This run uses the IHP SG13G2 PDK with a modified .lib file. The gates' delay, capacitance and power values were changed, so the results differ from those of the original IHP SG13G2. The other PDK files (.lef, .gds, wire RC) are unchanged.

==> config.mk <==
export PLATFORM = ihp-sg13g2
export DESIGN_NAME = uart_rx_deframer_flat
export DESIGN_NICKNAME = d
export VERILOG_FILES = /design/src/rtl/uart_pkg.sv /design/src/rtl/uart_rx_deframer_if.sv /design/src/rtl/uart_rx_deframer_sync_2ff.sv /design/src/rtl/uart_rx_deframer.sv /design/src/flat_wrapper.sv
export SDC_FILE = /design/constraint.sdc
export NUM_CORES = 1
export LEC_CHECK = 0
export BUFFER_PORTS_ARGS = -buffer_cell sg13g2_buf_2
export CAP_MARGIN = 30
export CORE_AREA = 20 20 123 126
export CTS_CLUSTER_DIAMETER = 120
export DETAILED_ROUTE_END_ITERATION = 6
export DIE_AREA = 0 0 143 146
export GPL_ROUTABILITY_DRIVEN = 0
export LIB_FILES = /design/modified/sg13g2_stdcell_typ_1p20V_25C.lib
export PLACE_DENSITY = 0.54
export SLEW_MARGIN = 20
export SYNTH_ARGS = -nofsm -noshare
export SYNTH_HDL_FRONTEND = slang
export SYNTH_SLANG_ARGS = --single-unit
export TNS_END_PERCENT = 10
==> constraint.sdc <==
create_clock -name clk -period 1 [get_ports clk]
set_input_delay 0.1 -clock clk [delete_from_list [all_inputs] [get_ports clk]]
set_output_delay 0.1 -clock clk [all_outputs]
set_load 0.02 [all_outputs]
==> src/rtl/uart_pkg.sv <==
// uart_pkg: shared definitions for the UART receive path.
//   - rx_state_e   : deframer FSM states
//   - PARITY_EVEN / PARITY_ODD : values for the parity_type input
//   - DEFAULT_CLKS_PER_BIT     : 100 MHz system clock / 115200 baud
//   - UART_DATA_W              : data bits per frame
package uart_pkg;

  typedef enum logic [2:0] {
    IDLE,
    START,
    DATA,
    PARITY,
    STOP,
    DONE,
    WAIT_IDLE
  } rx_state_e;

  localparam logic PARITY_EVEN = 1'b0;
  localparam logic PARITY_ODD  = 1'b1;

  localparam int unsigned DEFAULT_CLKS_PER_BIT = 868;
  localparam int unsigned UART_DATA_W          = 8;

endpackage

==> src/rtl/uart_rx_deframer_if.sv <==
// uart_rx_deframer_if: serial input, frame configuration and received-byte
// status bundle of the UART receive front-end.
//   rx, parity_en, parity_type             : line and config, into the deframer
//   rx_data, rx_parity, rx_valid,
//   parity_err, frame_err, busy            : frame result, out of the deframer
// Modports: master = line/config driver and result consumer,
//           slave  = the deframer itself.
interface uart_rx_deframer_if;
  import uart_pkg::*;

  logic                   rx;
  logic                   parity_en;
  logic                   parity_type;
  logic [UART_DATA_W-1:0] rx_data;
  logic                   rx_parity;
  logic                   rx_valid;
  logic                   parity_err;
  logic                   frame_err;
  logic                   busy;

  modport master (
    output rx, parity_en, parity_type,
    input  rx_data, rx_parity, rx_valid, parity_err, frame_err, busy
  );

  modport slave (
    input  rx, parity_en, parity_type,
    output rx_data, rx_parity, rx_valid, parity_err, frame_err, busy
  );

endinterface

==> src/rtl/uart_rx_deframer_sync_2ff.sv <==
// sync_2ff: 1-bit two-flop synchroniser for an asynchronous input.
//   clk_i  : destination clock
//   rst_ni : asynchronous active-low reset; both flops load RESET_VAL
//   d_i    : asynchronous input
//   q_o    : synchronised output (two clocks of latency)
module sync_2ff #(
  parameter logic RESET_VAL = 1'b1
) (
  input  logic clk_i,
  input  logic rst_ni,
  input  logic d_i,
  output logic q_o
);

  logic meta_q;
  logic sync_q;

  always_ff @(posedge clk_i or negedge rst_ni) begin
    if (!rst_ni) begin
      meta_q <= RESET_VAL;
      sync_q <= RESET_VAL;
    end else begin
      meta_q <= d_i;
      sync_q <= meta_q;
    end
  end

  assign q_o = sync_q;

endmodule

==> src/rtl/uart_rx_deframer.sv <==
// uart_rx_deframer: UART receive front-end. Synchronises rx, qualifies the
// start bit at mid-bit, samples 8 data bits LSB-first, an optional parity bit
// and the stop bit, then presents the byte and status with a one-cycle
// rx_valid pulse.
//   clk   : system clock, rising edge
//   rst_n : asynchronous active-low reset
//   bus   : slave side of uart_rx_deframer_if
//           in : rx (idle high), parity_en, parity_type (0 even, 1 odd)
//           out: rx_data, rx_parity, rx_valid, parity_err, frame_err, busy
// rx_data/rx_parity/parity_err/frame_err hold until the next rx_valid.
module uart_rx_deframer
  import uart_pkg::*;
#(
  parameter int unsigned CLKS_PER_BIT = DEFAULT_CLKS_PER_BIT,
  parameter int unsigned DATA_BITS    = 8
) (
  input  logic                clk,
  input  logic                rst_n,
  uart_rx_deframer_if.slave   bus
);

  localparam int unsigned TIMER_W = $clog2(CLKS_PER_BIT);
  localparam int unsigned HALF    = CLKS_PER_BIT / 2;

  localparam logic [TIMER_W-1:0] BIT_LAST  = TIMER_W'(CLKS_PER_BIT - 1);
  localparam logic [TIMER_W-1:0] HALF_LAST = TIMER_W'(HALF - 1);
  localparam logic [2:0]         IDX_LAST  = 3'(DATA_BITS - 1);

  logic rx_s;

  rx_state_e              state_q,   state_d;
  logic [TIMER_W-1:0]     timer_q,   timer_d;
  logic [2:0]             idx_q,     idx_d;
  logic [DATA_BITS-1:0]   shift_q,   shift_d;
  logic                   par_bit_q, par_bit_d;
  logic                   pen_q,     pen_d;
  logic                   ptype_q,   ptype_d;
  logic [DATA_BITS-1:0]   data_q,    data_d;
  logic                   rpar_q,    rpar_d;
  logic                   perr_q,    perr_d;
  logic                   ferr_q,    ferr_d;

  sync_2ff #(
    .RESET_VAL (1'b1)
  ) u_rx_sync (
    .clk_i  (clk),
    .rst_ni (rst_n),
    .d_i    (bus.rx),
    .q_o    (rx_s)
  );

  // State and datapath registers.
  always_ff @(posedge clk or negedge rst_n) begin
    if (!rst_n) begin
      state_q   <= IDLE;
      timer_q   <= '0;
      idx_q     <= '0;
      shift_q   <= '0;
      par_bit_q <= 1'b0;
      pen_q     <= 1'b0;
      ptype_q   <= 1'b0;
      data_q    <= '0;
      rpar_q    <= 1'b0;
      perr_q    <= 1'b0;
      ferr_q    <= 1'b0;
    end else begin
      state_q   <= state_d;
      timer_q   <= timer_d;
      idx_q     <= idx_d;
      shift_q   <= shift_d;
      par_bit_q <= par_bit_d;
      pen_q     <= pen_d;
      ptype_q   <= ptype_d;
      data_q    <= data_d;
      rpar_q    <= rpar_d;
      perr_q    <= perr_d;
      ferr_q    <= ferr_d;
    end
  end

  // Next state. The timer is zeroed on every transition so each state
  // measures its own interval from entry.
  always_comb begin
    state_d   = state_q;
    timer_d   = timer_q + 1'b1;
    idx_d     = idx_q;
    shift_d   = shift_q;
    par_bit_d = par_bit_q;
    pen_d     = pen_q;
    ptype_d   = ptype_q;
    data_d    = data_q;
    rpar_d    = rpar_q;
    perr_d    = perr_q;
    ferr_d    = ferr_q;

    unique case (state_q)
      IDLE: begin
        timer_d = '0;
        if (!rx_s) state_d = START;
      end

      START: begin
        if (timer_q == HALF_LAST) begin
          timer_d = '0;
          if (rx_s) begin
            state_d = IDLE;             // glitch, not a real start bit
          end else begin
            state_d   = DATA;
            idx_d     = '0;
            pen_d     = bus.parity_en;  // frame format frozen for this frame
            ptype_d   = bus.parity_type;
            par_bit_d = 1'b0;
          end
        end
      end

      DATA: begin
        if (timer_q == BIT_LAST) begin
          timer_d = '0;
          shift_d = {rx_s, shift_q[DATA_BITS-1:1]};
          if (idx_q == IDX_LAST) begin
            state_d = pen_q ? PARITY : STOP;
          end else begin
            idx_d = idx_q + 1'b1;
          end
        end
      end

      PARITY: begin
        if (timer_q == BIT_LAST) begin
          timer_d   = '0;
          par_bit_d = rx_s;
          state_d   = STOP;
        end
      end

      STOP: begin
        if (timer_q == BIT_LAST) begin
          timer_d = '0;
          state_d = DONE;
          // Result registers load here so they are already valid in DONE.
          data_d  = shift_q;
          rpar_d  = par_bit_q;
          perr_d  = pen_q & (par_bit_q ^ (^shift_q) ^ ptype_q);
          ferr_d  = ~rx_s;
        end
      end

      DONE: begin
        timer_d = '0;
        state_d = rx_s ? IDLE : WAIT_IDLE;
      end

      WAIT_IDLE: begin
        timer_d = '0;
        if (rx_s) state_d = IDLE;
      end

      default: begin
        timer_d = '0;
        state_d = IDLE;
      end
    endcase
  end

  // Outputs.
  always_comb begin
    bus.busy       = (state_q != IDLE);
    bus.rx_valid   = (state_q == DONE);
    bus.rx_data    = data_q;
    bus.rx_parity  = rpar_q;
    bus.parity_err = perr_q;
    bus.frame_err  = ferr_q;
  end

endmodule

==> src/flat_wrapper.sv <==
// flat-port wrapper written by rule: the top's interface ports become plain ports
module uart_rx_deframer_flat import uart_pkg::*;
#(
  parameter int unsigned CLKS_PER_BIT = DEFAULT_CLKS_PER_BIT,
  parameter int unsigned DATA_BITS    = 8
)
  (clk, rst_n, bus_rx, bus_parity_en, bus_parity_type, bus_rx_data, bus_rx_parity, bus_rx_valid, bus_parity_err, bus_frame_err, bus_busy);
  uart_rx_deframer_if bus_i ();
  input  logic clk;
  input  logic rst_n;
  input wire logic [$bits(bus_i.rx)-1:0] bus_rx;
  input wire logic [$bits(bus_i.parity_en)-1:0] bus_parity_en;
  input wire logic [$bits(bus_i.parity_type)-1:0] bus_parity_type;
  output wire logic [$bits(bus_i.rx_data)-1:0] bus_rx_data;
  output wire logic [$bits(bus_i.rx_parity)-1:0] bus_rx_parity;
  output wire logic [$bits(bus_i.rx_valid)-1:0] bus_rx_valid;
  output wire logic [$bits(bus_i.parity_err)-1:0] bus_parity_err;
  output wire logic [$bits(bus_i.frame_err)-1:0] bus_frame_err;
  output wire logic [$bits(bus_i.busy)-1:0] bus_busy;
  assign bus_i.rx = bus_rx;
  assign bus_i.parity_en = bus_parity_en;
  assign bus_i.parity_type = bus_parity_type;
  assign bus_rx_data = bus_i.rx_data;
  assign bus_rx_parity = bus_i.rx_parity;
  assign bus_rx_valid = bus_i.rx_valid;
  assign bus_parity_err = bus_i.parity_err;
  assign bus_frame_err = bus_i.frame_err;
  assign bus_busy = bus_i.busy;
  uart_rx_deframer #(.CLKS_PER_BIT(CLKS_PER_BIT), .DATA_BITS(DATA_BITS)) u_core (.clk(clk), .rst_n(rst_n), .bus(bus_i));
endmodule
==> ihp-sg13g2_excerpts/config.mk <==
# Some lines of ihp-sg13g2/config.mk
# A value set with ?= is a default, which the design's own settings replace.
export DONT_USE_CELLS += \
sg13g2_lgcp_1 \
sg13g2_sighold \
sg13g2_slgcp_1 \
sg13g2_dfrbp_2
export IO_PLACER_V ?= Metal2
export IO_PLACER_H ?= Metal3
export CORE_MARGIN ?= 17.5
export PLACE_DENSITY ?= 0.65
export MIN_ROUTING_LAYER    ?= Metal2
export MAX_ROUTING_LAYER    ?= Metal5
==> ihp-sg13g2_excerpts/tech.lef <==
# Some lines of ihp-sg13g2/lef/sg13g2_tech.lef
LAYER Metal1
  TYPE ROUTING ;
  DIRECTION HORIZONTAL ;
  PITCH 0.42 ;
  WIDTH 0.16 ;
END Metal1
LAYER Metal2
  TYPE ROUTING ;
  DIRECTION VERTICAL ;
  PITCH 0.48 ;
  WIDTH 0.20 ;
END Metal2
LAYER Metal3
  TYPE ROUTING ;
  DIRECTION HORIZONTAL ;
  PITCH 0.42 ;
  WIDTH 0.20 ;
END Metal3
LAYER Metal4
  TYPE ROUTING ;
  DIRECTION VERTICAL ;
  PITCH 0.48 ;
  WIDTH 0.20 ;
END Metal4
LAYER Metal5
  TYPE ROUTING ;
  DIRECTION HORIZONTAL ;
  PITCH 0.42 ;
  WIDTH 0.20 ;
END Metal5
# Some lines of ihp-sg13g2/lef/sg13g2_stdcell.lef
SITE CoreSite
  CLASS CORE ;
  SIZE 0.48 BY 3.78 ;
END CoreSite
==> ihp-sg13g2_excerpts/setRC.tcl <==
# Some lines of ihp-sg13g2/setRC.tcl
# kohm/um and pF/um, for estimates until the routed wires are extracted.
set_layer_rc -layer Metal2 -resistance 2.53519E-03 -capacitance 1.69121E-04
set_layer_rc -layer Metal3 -resistance 1.54329E-03 -capacitance 1.82832E-04
set_layer_rc -layer Metal4 -resistance 6.31424E-04 -capacitance 1.66454E-04
set_layer_rc -layer Metal5 -resistance 6.84051E-04 -capacitance 8.57431E-05
set_wire_rc -signal -resistance 2.07259E-03 -capacitance 1.73072E-04
set_wire_rc -clock -resistance 2.48603E-03 -capacitance 1.44812E-04
==> ihp-sg13g2_excerpts/modified/cells.lib <==
/* Modified .lib (not the original IHP SG13G2 values) */
/* Excerpt of the modified library that the flow read. It holds, for a selection of cell families,
   the type with the most total area after synthesis. It also covers part of the worst setup path
   after layout. Some of that path's arcs have their delay table, with only the index points near
   the path's slews and loads. Further tables are examples, with their first few index points only.
   Everything else is left out. */
/* /design/modified/sg13g2_stdcell_typ_1p20V_25C.lib (modified) */
library (sg13g2_stdcell_typ_1p20V_25C) {
  delay_model : table_lookup;
  capacitive_load_unit (1,pf);
  leakage_power_unit : "1pW";
  time_unit : "1ns";
  voltage_unit : "1V";
  input_threshold_pct_fall : 50;
  input_threshold_pct_rise : 50;
  nom_voltage : 1.2;
  output_threshold_pct_fall : 50;
  output_threshold_pct_rise : 50;
  slew_lower_threshold_pct_fall : 20;
  slew_lower_threshold_pct_rise : 20;
  slew_upper_threshold_pct_fall : 80;
  slew_upper_threshold_pct_rise : 80;
  power_lut_template (POWER_7x7ds1) {
    variable_1 : input_transition_time;
    variable_2 : total_output_net_capacitance;
  }
  lu_table_template (TIMING_DELAY_7x7ds1) {
    variable_1 : input_net_transition;
    variable_2 : total_output_net_capacitance;
  }
  power_lut_template (passive_POWER_7x1ds1) {
    variable_1 : input_transition_time;
  }
  cell (sg13g2_a21oi_1) {
    area : 9.072;
    cell_leakage_power : 230.099;
    pin (Y) {
      direction : "output";
      function : "!((A1*A2)+B1)";
      timing () {
        related_pin : "A1";
        timing_sense : negative_unate;
        timing_type : combinational;
        cell_rise (TIMING_DELAY_7x7ds1) {
          index_1 ("0.0186, 0.0966");
          index_2 ("0.001, 0.0234");
          values ( \
            "0.03659, 0.139388", \
            "0.0566653, 0.164706" \
          );
        }
      }
    }
    pin (A1) {
      direction : "input";
      capacitance : 0.00304406;
      rise_capacitance : 0.00301578;
      fall_capacitance : 0.00307234;
    }
    pin (A2) {
      direction : "input";
      capacitance : 0.00307998;
      rise_capacitance : 0.00312678;
      fall_capacitance : 0.00303319;
    }
    pin (B1) {
      direction : "input";
      capacitance : 0.00290707;
      rise_capacitance : 0.00297829;
      fall_capacitance : 0.00283587;
    }
  }
  cell (sg13g2_and2_1) {
    area : 9.072;
    cell_leakage_power : 269.716;
    pin (X) {
      direction : "output";
      function : "(A*B)";
      timing () {
        related_pin : "B";
        timing_sense : positive_unate;
        timing_type : combinational;
        cell_fall (TIMING_DELAY_7x7ds1) {
          index_1 ("0.0186, 0.0966, 0.174, 0.3294");
          index_2 ("0.001, 0.0234");
          values ( \
            "0.0620592, 0.119145", \
            "0.0983396, 0.156567", \
            "0.122071, 0.18166", \
            "0.155754, 0.218856" \
          );
        }
      }
    }
    pin (A) {
      direction : "input";
      capacitance : 0.00205947;
      rise_capacitance : 0.00206094;
      fall_capacitance : 0.002058;
    }
    pin (B) {
      direction : "input";
      capacitance : 0.00205426;
      rise_capacitance : 0.0020975;
      fall_capacitance : 0.00201102;
    }
  }
  cell (sg13g2_buf_2) {
    area : 9.072;
    pin (X) {
      direction : "output";
      function : "A";
      timing () {
        related_pin : "A";
        timing_sense : positive_unate;
        timing_type : combinational;
        cell_rise (TIMING_DELAY_7x7ds1) {
          index_1 ("0.0186, 0.0966");
          index_2 ("0.001, 0.0468, 0.078");
          values ( \
            "0.0426119, 0.0959135, 0.129175", \
            "0.0710664, 0.125189, 0.158414" \
          );
        }
      }
    }
    pin (A) {
      direction : "input";
      capacitance : 0.00240972;
      rise_capacitance : 0.00244996;
      fall_capacitance : 0.00236948;
    }
  }
  cell (sg13g2_buf_8) {
    area : 23.5872;
    cell_leakage_power : 838.155;
    pin (X) {
      direction : "output";
      function : "A";
    }
    pin (A) {
      direction : "input";
      capacitance : 0.00788052;
      rise_capacitance : 0.00801214;
      fall_capacitance : 0.0077489;
    }
  }
  cell (sg13g2_dfrbpq_1) {
    area : 48.9888;
    cell_leakage_power : 975.086;
    pin (Q) {
      direction : "output";
      function : "IQ";
      timing () {
        related_pin : "CLK";
        timing_sense : non_unate;
        timing_type : rising_edge;
        cell_rise (TIMING_DELAY_7x7ds1) {
          index_1 ("0.0186, 0.0966, 0.174");
          index_2 ("0.001, 0.0234");
          values ( \
            "0.115671, 0.163951", \
            "0.143473, 0.192179", \
            "0.162468, 0.211085" \
          );
        }
      }
    }
    pin (CLK) {
      direction : "input";
      capacitance : 0.00265889;
      rise_capacitance : 0.00285058;
      fall_capacitance : 0.00243526;
      internal_power () {
        rise_power (passive_POWER_7x1ds1) {
          index_1 ("0.0186, 0.0966");
          values ( \
            "0.00607574, 0.00586328" \
          );
        }
      }
    }
    pin (D) {
      direction : "input";
      capacitance : 0.00136284;
      rise_capacitance : 0.00135315;
      fall_capacitance : 0.00137253;
    }
    pin (RESET_B) {
      direction : "input";
      capacitance : 0.00488319;
      rise_capacitance : 0.00489273;
      fall_capacitance : 0.00487524;
    }
    ff (IQ,IQN) {
      clear : "RESET_B'";
      clocked_on : "CLK";
      next_state : "D";
    }
  }
  cell (sg13g2_inv_1) {
    area : 5.4432;
    cell_leakage_power : 153.728;
    pin (Y) {
      direction : "output";
      function : "!(A)";
      timing () {
        related_pin : "A";
        timing_sense : negative_unate;
        timing_type : combinational;
        cell_rise (TIMING_DELAY_7x7ds1) {
          index_1 ("0.0186, 0.0966");
          index_2 ("0.001, 0.0234, 0.039");
          values ( \
            "0.0143953, 0.0594278, 0.0896959", \
            "0.0278834, 0.0891653, 0.120639" \
          );
        }
      }
    }
    pin (A) {
      direction : "input";
      capacitance : 0.00243733;
      rise_capacitance : 0.00248132;
      fall_capacitance : 0.00239335;
    }
  }
  cell (sg13g2_mux2_1) {
    area : 18.144;
    cell_leakage_power : 556.726;
    pin (X) {
      direction : "output";
      function : "(!S*A0)+(S*A1)";
      timing () {
        related_pin : "A0";
        timing_sense : positive_unate;
        timing_type : combinational;
        cell_rise (TIMING_DELAY_7x7ds1) {
          index_1 ("0.0186, 0.0966");
          index_2 ("0.001, 0.0234, 0.039");
          values ( \
            "0.0738744, 0.139909, 0.181417", \
            "0.107082, 0.173428, 0.215026" \
          );
        }
      }
      internal_power () {
        related_pin : "S";
        rise_power (POWER_7x7ds1) {
          index_1 ("0.0186, 0.0966, 0.174");
          index_2 ("0.001, 0.0234, 0.039");
          values ( \
            "0.00635374, 0.00662016, 0.00663941", \
            "0.0062898, 0.00654271, 0.00658359", \
            "0.00626796, 0.00647131, 0.00651443" \
          );
        }
      }
    }
    pin (A0) {
      direction : "input";
      capacitance : 0.00322544;
      rise_capacitance : 0.00327469;
      fall_capacitance : 0.00317617;
    }
    pin (A1) {
      direction : "input";
      capacitance : 0.00334615;
      rise_capacitance : 0.0033952;
      fall_capacitance : 0.00329709;
    }
    pin (S) {
      direction : "input";
      capacitance : 0.00585836;
      rise_capacitance : 0.00591204;
      fall_capacitance : 0.00580467;
    }
  }
  cell (sg13g2_nand2_1) {
    area : 7.2576;
    cell_leakage_power : 137.305;
    pin (Y) {
      direction : "output";
      function : "!(A*B)";
    }
    pin (A) {
      direction : "input";
      capacitance : 0.00323224;
      rise_capacitance : 0.00327896;
      fall_capacitance : 0.00318553;
    }
    pin (B) {
      direction : "input";
      capacitance : 0.00333549;
      rise_capacitance : 0.00346755;
      fall_capacitance : 0.00320342;
    }
  }
  cell (sg13g2_nand3b_1) {
    area : 12.7008;
    pin (Y) {
      direction : "output";
      function : "!(!A_N*B*C)";
      timing () {
        related_pin : "B";
        timing_sense : negative_unate;
        timing_type : combinational;
        cell_fall (TIMING_DELAY_7x7ds1) {
          index_1 ("0.0186, 0.0966");
          index_2 ("0.001, 0.0234, 0.039");
          values ( \
            "0.0399244, 0.136618, 0.202879", \
            "0.0575298, 0.160417, 0.227006" \
          );
        }
      }
    }
    pin (A_N) {
      direction : "input";
      capacitance : 0.00248927;
      rise_capacitance : 0.00252282;
      fall_capacitance : 0.0024557;
    }
    pin (B) {
      direction : "input";
      capacitance : 0.00332986;
      rise_capacitance : 0.00344824;
      fall_capacitance : 0.00321147;
    }
    pin (C) {
      direction : "input";
      capacitance : 0.00334862;
      rise_capacitance : 0.00348449;
      fall_capacitance : 0.00321275;
    }
  }
  cell (sg13g2_nand4_1) {
    area : 10.8864;
    pin (Y) {
      direction : "output";
      function : "!(A*B*C*D)";
      timing () {
        related_pin : "A";
        timing_sense : negative_unate;
        timing_type : combinational;
        cell_fall (TIMING_DELAY_7x7ds1) {
          index_1 ("0.0186, 0.0966");
          index_2 ("0.001, 0.0234");
          values ( \
            "0.040571, 0.167709", \
            "0.0591315, 0.191346" \
          );
        }
      }
    }
    pin (A) {
      direction : "input";
      capacitance : 0.00321555;
      rise_capacitance : 0.00325077;
      fall_capacitance : 0.00318033;
    }
    pin (B) {
      direction : "input";
      capacitance : 0.00337158;
      rise_capacitance : 0.00347982;
      fall_capacitance : 0.00326333;
    }
    pin (C) {
      direction : "input";
      capacitance : 0.00339256;
      rise_capacitance : 0.00351503;
      fall_capacitance : 0.00327009;
    }
    pin (D) {
      direction : "input";
      capacitance : 0.00335926;
      rise_capacitance : 0.00349582;
      fall_capacitance : 0.00322271;
    }
  }
  cell (sg13g2_nor2_1) {
    area : 7.2576;
    cell_leakage_power : 161.701;
    pin (Y) {
      direction : "output";
      function : "!(A+B)";
    }
    pin (A) {
      direction : "input";
      capacitance : 0.00325353;
      rise_capacitance : 0.00322303;
      fall_capacitance : 0.00328402;
    }
    pin (B) {
      direction : "input";
      capacitance : 0.00312339;
      rise_capacitance : 0.00320226;
      fall_capacitance : 0.00304451;
    }
  }
  cell (sg13g2_nor4_2) {
    area : 21.7728;
    pin (Y) {
      direction : "output";
      function : "!(A+B+C+D)";
      timing () {
        related_pin : "D";
        timing_sense : negative_unate;
        timing_type : combinational;
        cell_rise (TIMING_DELAY_7x7ds1) {
          index_1 ("0.0186, 0.0966, 0.174");
          index_2 ("0.001, 0.0468");
          values ( \
            "0.0485674, 0.265133", \
            "0.067499, 0.285114", \
            "0.0814398, 0.306412" \
          );
        }
      }
    }
    pin (A) {
      direction : "input";
      capacitance : 0.006162;
      rise_capacitance : 0.00609081;
      fall_capacitance : 0.00623318;
    }
    pin (B) {
      direction : "input";
      capacitance : 0.00611736;
      rise_capacitance : 0.0060988;
      fall_capacitance : 0.00613592;
    }
    pin (C) {
      direction : "input";
      capacitance : 0.0060691;
      rise_capacitance : 0.00609916;
      fall_capacitance : 0.00603905;
    }
    pin (D) {
      direction : "input";
      capacitance : 0.00592135;
      rise_capacitance : 0.00611899;
      fall_capacitance : 0.00572371;
    }
  }
  cell (sg13g2_o21ai_1) {
    area : 9.072;
    cell_leakage_power : 316.6;
    pin (Y) {
      direction : "output";
      function : "!((A1+A2)*B1)";
      timing () {
        related_pin : "A1";
        timing_sense : negative_unate;
        timing_type : combinational;
        cell_rise (TIMING_DELAY_7x7ds1) {
          index_1 ("0.0186, 0.0966, 0.174");
          index_2 ("0.001, 0.0234, 0.039");
          values ( \
            "0.0387681, 0.129704, 0.191971", \
            "0.055302, 0.148499, 0.21093", \
            "0.0660527, 0.164584, 0.227243" \
          );
        }
      }
    }
    pin (A1) {
      direction : "input";
      capacitance : 0.00313554;
      rise_capacitance : 0.00322169;
      fall_capacitance : 0.0030494;
    }
    pin (A2) {
      direction : "input";
      capacitance : 0.00310676;
      rise_capacitance : 0.00328061;
      fall_capacitance : 0.0029329;
    }
    pin (B1) {
      direction : "input";
      capacitance : 0.00298496;
      rise_capacitance : 0.00306865;
      fall_capacitance : 0.00290127;
    }
  }
  cell (sg13g2_or4_1) {
    area : 14.5152;
    cell_leakage_power : 155.136;
    pin (X) {
      direction : "output";
      function : "(A+B+C+D)";
      timing () {
        related_pin : "A";
        timing_sense : positive_unate;
        timing_type : combinational;
        cell_rise (TIMING_DELAY_7x7ds1) {
          index_1 ("0.0186, 0.0966");
          index_2 ("0.001, 0.0234");
          values ( \
            "0.063497, 0.12896", \
            "0.103992, 0.169311" \
          );
        }
      }
    }
    pin (A) {
      direction : "input";
      capacitance : 0.00235494;
      rise_capacitance : 0.00236693;
      fall_capacitance : 0.00234296;
    }
    pin (B) {
      direction : "input";
      capacitance : 0.00227241;
      rise_capacitance : 0.00230435;
      fall_capacitance : 0.00224047;
    }
    pin (C) {
      direction : "input";
      capacitance : 0.00224259;
      rise_capacitance : 0.00228899;
      fall_capacitance : 0.00219621;
    }
    pin (D) {
      direction : "input";
      capacitance : 0.00216788;
      rise_capacitance : 0.00226278;
      fall_capacitance : 0.00207299;
    }
  }
  cell (sg13g2_xnor2_1) {
    area : 14.5152;
    cell_leakage_power : 292.15;
    pin (Y) {
      direction : "output";
      function : "!(A^B)";
      timing () {
        related_pin : "A";
        timing_sense : non_unate;
        timing_type : combinational;
        cell_rise (TIMING_DELAY_7x7ds1) {
          index_1 ("0.0186, 0.0966");
          index_2 ("0.001, 0.0234");
          values ( \
            "0.0380773, 0.13049", \
            "0.0573565, 0.153008" \
          );
        }
      }
      internal_power () {
        related_pin : "B";
        rise_power (POWER_7x7ds1) {
          index_1 ("0.0186, 0.0966");
          index_2 ("0.001, 0.0234, 0.039");
          values ( \
            "0.00588645, 0.00586198, 0.00572844", \
            "0.00563693, 0.00575359, 0.00572524" \
          );
        }
      }
    }
    pin (A) {
      direction : "input";
      capacitance : 0.00432878;
      rise_capacitance : 0.00435433;
      fall_capacitance : 0.00430322;
    }
    pin (B) {
      direction : "input";
      capacitance : 0.003918;
      rise_capacitance : 0.0039344;
      fall_capacitance : 0.0039016;
    }
  }
}
The following results are with the modified .lib, not the original.
# Use of the excerpt's cells after synthesis
# synth_cell_usage
lib_cell	count	area_um2
dfrbpq_1	40	1959.6
mux2_1	20	362.9
xnor2_1	14	203.2
a21oi_1	13	117.9
o21ai_1	11	99.8
nand2_1	11	79.8
nor2_1	8	58.1
inv_1	10	54.4
and2_1	5	45.4
nand4_1	4	43.5
nor4_2	2	43.5
nand3b_1	3	38.1
or4_1	2	29.0
buf_8	1	23.6
buf_2	2	18.1
other types (15)	42	453.5
total	188	3630.5

# Worst setup path after layout, arc by arc
# Extracted parasitics: loads include the wires, and delays are computed at the effective capacitance, not at the whole load.
# layout_path_start
kind	reg2reg
launch_clock_arrival_ns	0.1607
# layout_path_arcs
lib_cell	pins	edge_in_out	wire_delay_in_ns	input_transition_ns	fanout	load_pF	arc_delay_ns
dfrbpq_1	CLK to Q	rise to rise	0.0000	0.0309	3	0.0217	0.1645
nand3b_1	B to Y	rise to fall	0.0004	0.0706	1	0.0087	0.0862
nor4_2	D to Y	fall to rise	0.0001	0.0698	1	0.0035	0.0728
buf_2	A to X	rise to rise	0.0000	0.0748	5	0.0248	0.0910
buf_1	A to X	rise to rise	0.0003	0.0466	5	0.0235	0.0968
nand4_1	A to Y	rise to fall	0.0004	0.0775	3	0.0118	0.1177
and2_1	B to X	fall to fall	0.0002	0.1184	1	0.0041	0.1130
nor3_1	A to Y	fall to rise	0.0000	0.0265	1	0.0034	0.0784
# layout_path_end
t_arrival_ns	0.9826
required_time_ns	1.0651
path_slack_ns	0.0825

The following results are with the modified .lib, not the original.
==> flow_metrics.env <==
export IMPL_avgSynthCellArea_um2=19.3
export IMPL_viasPerCell=6.09
export IMPL_cts_root_buf="buf_4"
export IMPL_mostFrequentLayoutCell="dfrbpq_1"
export IMPL_drv_cap=0
export IMPL_fin_ws_ns=0.0825
export IMPL_vias=1450
export IMPL_hold_viol=0
export IMPL_crit_required_ns=1.07
export IMPL_netlist_instances=188
export IMPL_worstSkewPairLatency_ns=0.16
export IMPL_drv_fanout=0
export IMPL_nFillCells=677
export IMPL_p_total_w=0.00268
export IMPL_yosys_warnings=1
export IMPL_startpoint_type="flop"
export IMPL_p_int_w=0.00176
export IMPL_synth_top_cell_area_share=0.540
export IMPL_clock_sinks=40
export IMPL_initial_core_util=0.346
export IMPL_antenna_cells=0
export IMPL_synth_cell_types=30
export IMPL_yosys_area_top_type="dfrbpq_1"
export IMPL_grt_total_usage=0.0410
export IMPL_comb_power_share=0.274
export IMPL_worst_pin_slew_ns=0.194
export IMPL_finalSetupViolCount=0
export IMPL_die_w_um=143
export IMPL_max_slew_margin=0.923
export IMPL_grt_max_degree=9
export IMPL_pre_cts_ws_ns=0.0798
export IMPL_die_area_um2=20900
export IMPL_drtIter0Drc=102
export IMPL_slew_violations=0
export IMPL_fin_skew_ns=0.00267
export IMPL_crit_type="flop to flop"
export IMPL_cts_clk_slew_worst_paths_ns=0.03
export IMPL_rows=27
export IMPL_switching_share=0.343
export IMPL_p_clk_frac=0.220
export IMPL_die_y_um=146
export IMPL_drive_gt1_frac=0.134
export IMPL_synthFlopType="dfrbpq_1"
export IMPL_antenna_found_initial=0
export IMPL_antenna_left=0
export IMPL_clock_fmax_ghz=1.09
export IMPL_grt_overflow_total=0
export IMPL_synth_area_leaders="dfrbpq_1 54%, mux2_1 10%, xnor2_1 5.6%"
export IMPL_endpoint_kind="flop"
export IMPL_leakagePower_nw=651
export IMPL_cts_tree="built"
export IMPL_powerDensity_nw_per_um2=655
export IMPL_final_cells=238
export IMPL_drc=0
export IMPL_cts_buffers_inserted=9
export IMPL_post_route_period_util=0.918
export IMPL_wl_per_cell_um=24.4
export IMPL_core_area_um2=10500
export IMPL_yosysSeqAreaShare=0.540
export IMPL_netlist_area_um2=3630
export IMPL_p_seq_frac=0.506
export IMPL_n_tap_cell=0
export IMPL_peakVddDrop_mv=5.63
export IMPL_p_sw_w=0.000917
export IMPL_period_needed_ns=0.918
export IMPL_tns_ns=0
export IMPL_cp_arrival_ns=0.98
export IMPL_grt_pass1_vias=1517
export IMPL_routed_wl_mm=5.80
export IMPL_cts_htree_levels=3
export IMPL_synth_seq_cells=40
export IMPL_status="completed"
export IMPL_dp_cells=229
export IMPL_io_pins=18
export IMPL_port_buffers=17
export IMPL_cts_path_max_buffers=2
export IMPL_dp_hpwl_mm=4.52
export IMPL_grt_pass1_wl_mm=9.38
export IMPL_area_delta_synth_final_pct=12.6
export IMPL_final_util=0.390
export IMPL_rsz0062_at_grt="false"
export IMPL_nets=245
export IMPL_synth_nets=193
export IMPL_ctsHoldBuffers=0
export IMPL_dr_pass1_iters=4
export IMPL_layout_common_cells="40 x dfrbpq_1, 27 x buf_1, 20 x mux2_1, 18 x buf_2, 14 x xnor2_1"
export IMPL_crit_fanout=5
export IMPL_hold_class="input port to flop"
layout make-up:
cell class / count / area [µm²] / share of cell area
multi-input combinational: 131 / 1540 / 0.376
sequential: 40 / 1960 / 0.479
inverter: 11 / 61.7 / 0.0151
timing repair buffer: 47 / 397 / 0.0972
clock buffer: 9 / 131 / 0.0320
state kept, by name (all words and copies together), names as in the netlist:
name                     cells
u_core.par_bit_q             1
u_core.bus.parity_err        1
u_core.bus.rx_data           8
u_core.pen_q                 1
u_core.timer_q              10
u_core.idx_q                 3
u_core.state_q               3
u_core.bus.frame_err         1
u_core.shift_q               8
u_core.ptype_q               1
u_core.bus.rx_parity         1
u_core.u_rx_sync.q_o         1
u_core.u_rx_sync.meta_q      1
critical path, cell delays in order (launching register included):
cell      delay (ns)
dfrbpq_1        0.16
nand3b_1        0.09
nor4_2          0.07
buf_2           0.09
buf_1           0.10
nand4_1         0.12
and2_1          0.11
nor3_1          0.08
power by group through the flow:
| stage | sequential, W | clock (W) | combinational (W) |
|---|---|---|---|
| CTS | 0.00136 | 0.000609 | 0.000740 |
| global placement | 0.00136 | 0 | 0.000745 |
| global route | 0.00137 | 0.000671 | 0.000846 |
| finish | 0.00135 | 0.000589 | 0.000732 |
| floorplan | 0.00133 | 0 | 0.000511 |
| detailed placement | 0.00137 | 0 | 0.000740 |
worst paths after layout:
check / start / end / slack (ns) / depth (start not counted)
max reg2reg: u_core.timer_q[9] / u_core.idx_q[1] / 0.08 / 7
max in group asynchronous: rst_n / u_core.bus.rx_data[1] / 0.60 / 3
min in group asynchronous: rst_n / u_core.shift_q[0] / 0.10 / 1
min: bus_rx / u_core.u_rx_sync.meta_q / 0.01 / 2
min reg2reg: u_core.u_rx_sync.meta_q / u_core.u_rx_sync.q_o / 0.14 / 0
max: u_core.timer_q[9] / u_core.idx_q[1] / 0.08 / 7
synthesized netlist by cell type, types with 4 or more instances:
| cell type | instances |
|---|---|
| dfrbpq_1 | 40 |
| mux2_1 | 20 |
| xnor2_1 | 14 |
| a21oi_1 | 13 |
| nand2_1 | 11 |
| o21ai_1 | 11 |
| inv_1 | 10 |
| nor2_1 | 8 |
| xor2_1 | 7 |
| nand2b_1 | 6 |
| nand3_1 | 6 |
| and2_1 | 5 |
| nand4_1 | 4 |
| nor3_1 | 4 |
cell families (layout without fill, tap and decap cells):
family / count (synthesis) / after routing / synth area share
DFF: 40 / 40 / 0.540
muxes: 20 / 20 / 0.100
buffers and inverters: 17 / 67 / 0.0365
AOI/OAI and AO/OA: 29 / 29 / 0.0764
and+or+nand+nor: 61 / 61 / 0.163
xor gates and xnor gates: 21 / 21 / 0.0840
metrics by stage:
stage	cell area [µm²]	hold WS, ns
after floorplan	3630	0.135
after global placement	3960	0.136
after detailed placement	3960	0.137
after CTS	4090	0.00759
after global routing	4090	0.00243
final	4090	0.0150
routing by layer:
| metal | global-route usage | wire, µm |
|---|---|---|
| Metal5 | 0 | 0 |
| Metal3 | 0.0700 | 2690 |
| Metal2 | 0.0964 | 3070 |
| Metal4 | 0 | 45 |
repair_timing:
| action | 4_1_cts | 5_1_grt |
|---|---|---|
| endpoints found under the setup margin | 0 | 1 |
| gates resized for setup | 0 | 0 |
| setup buffers | 0 | 0 |
Power figures use the tool's default switching activity.
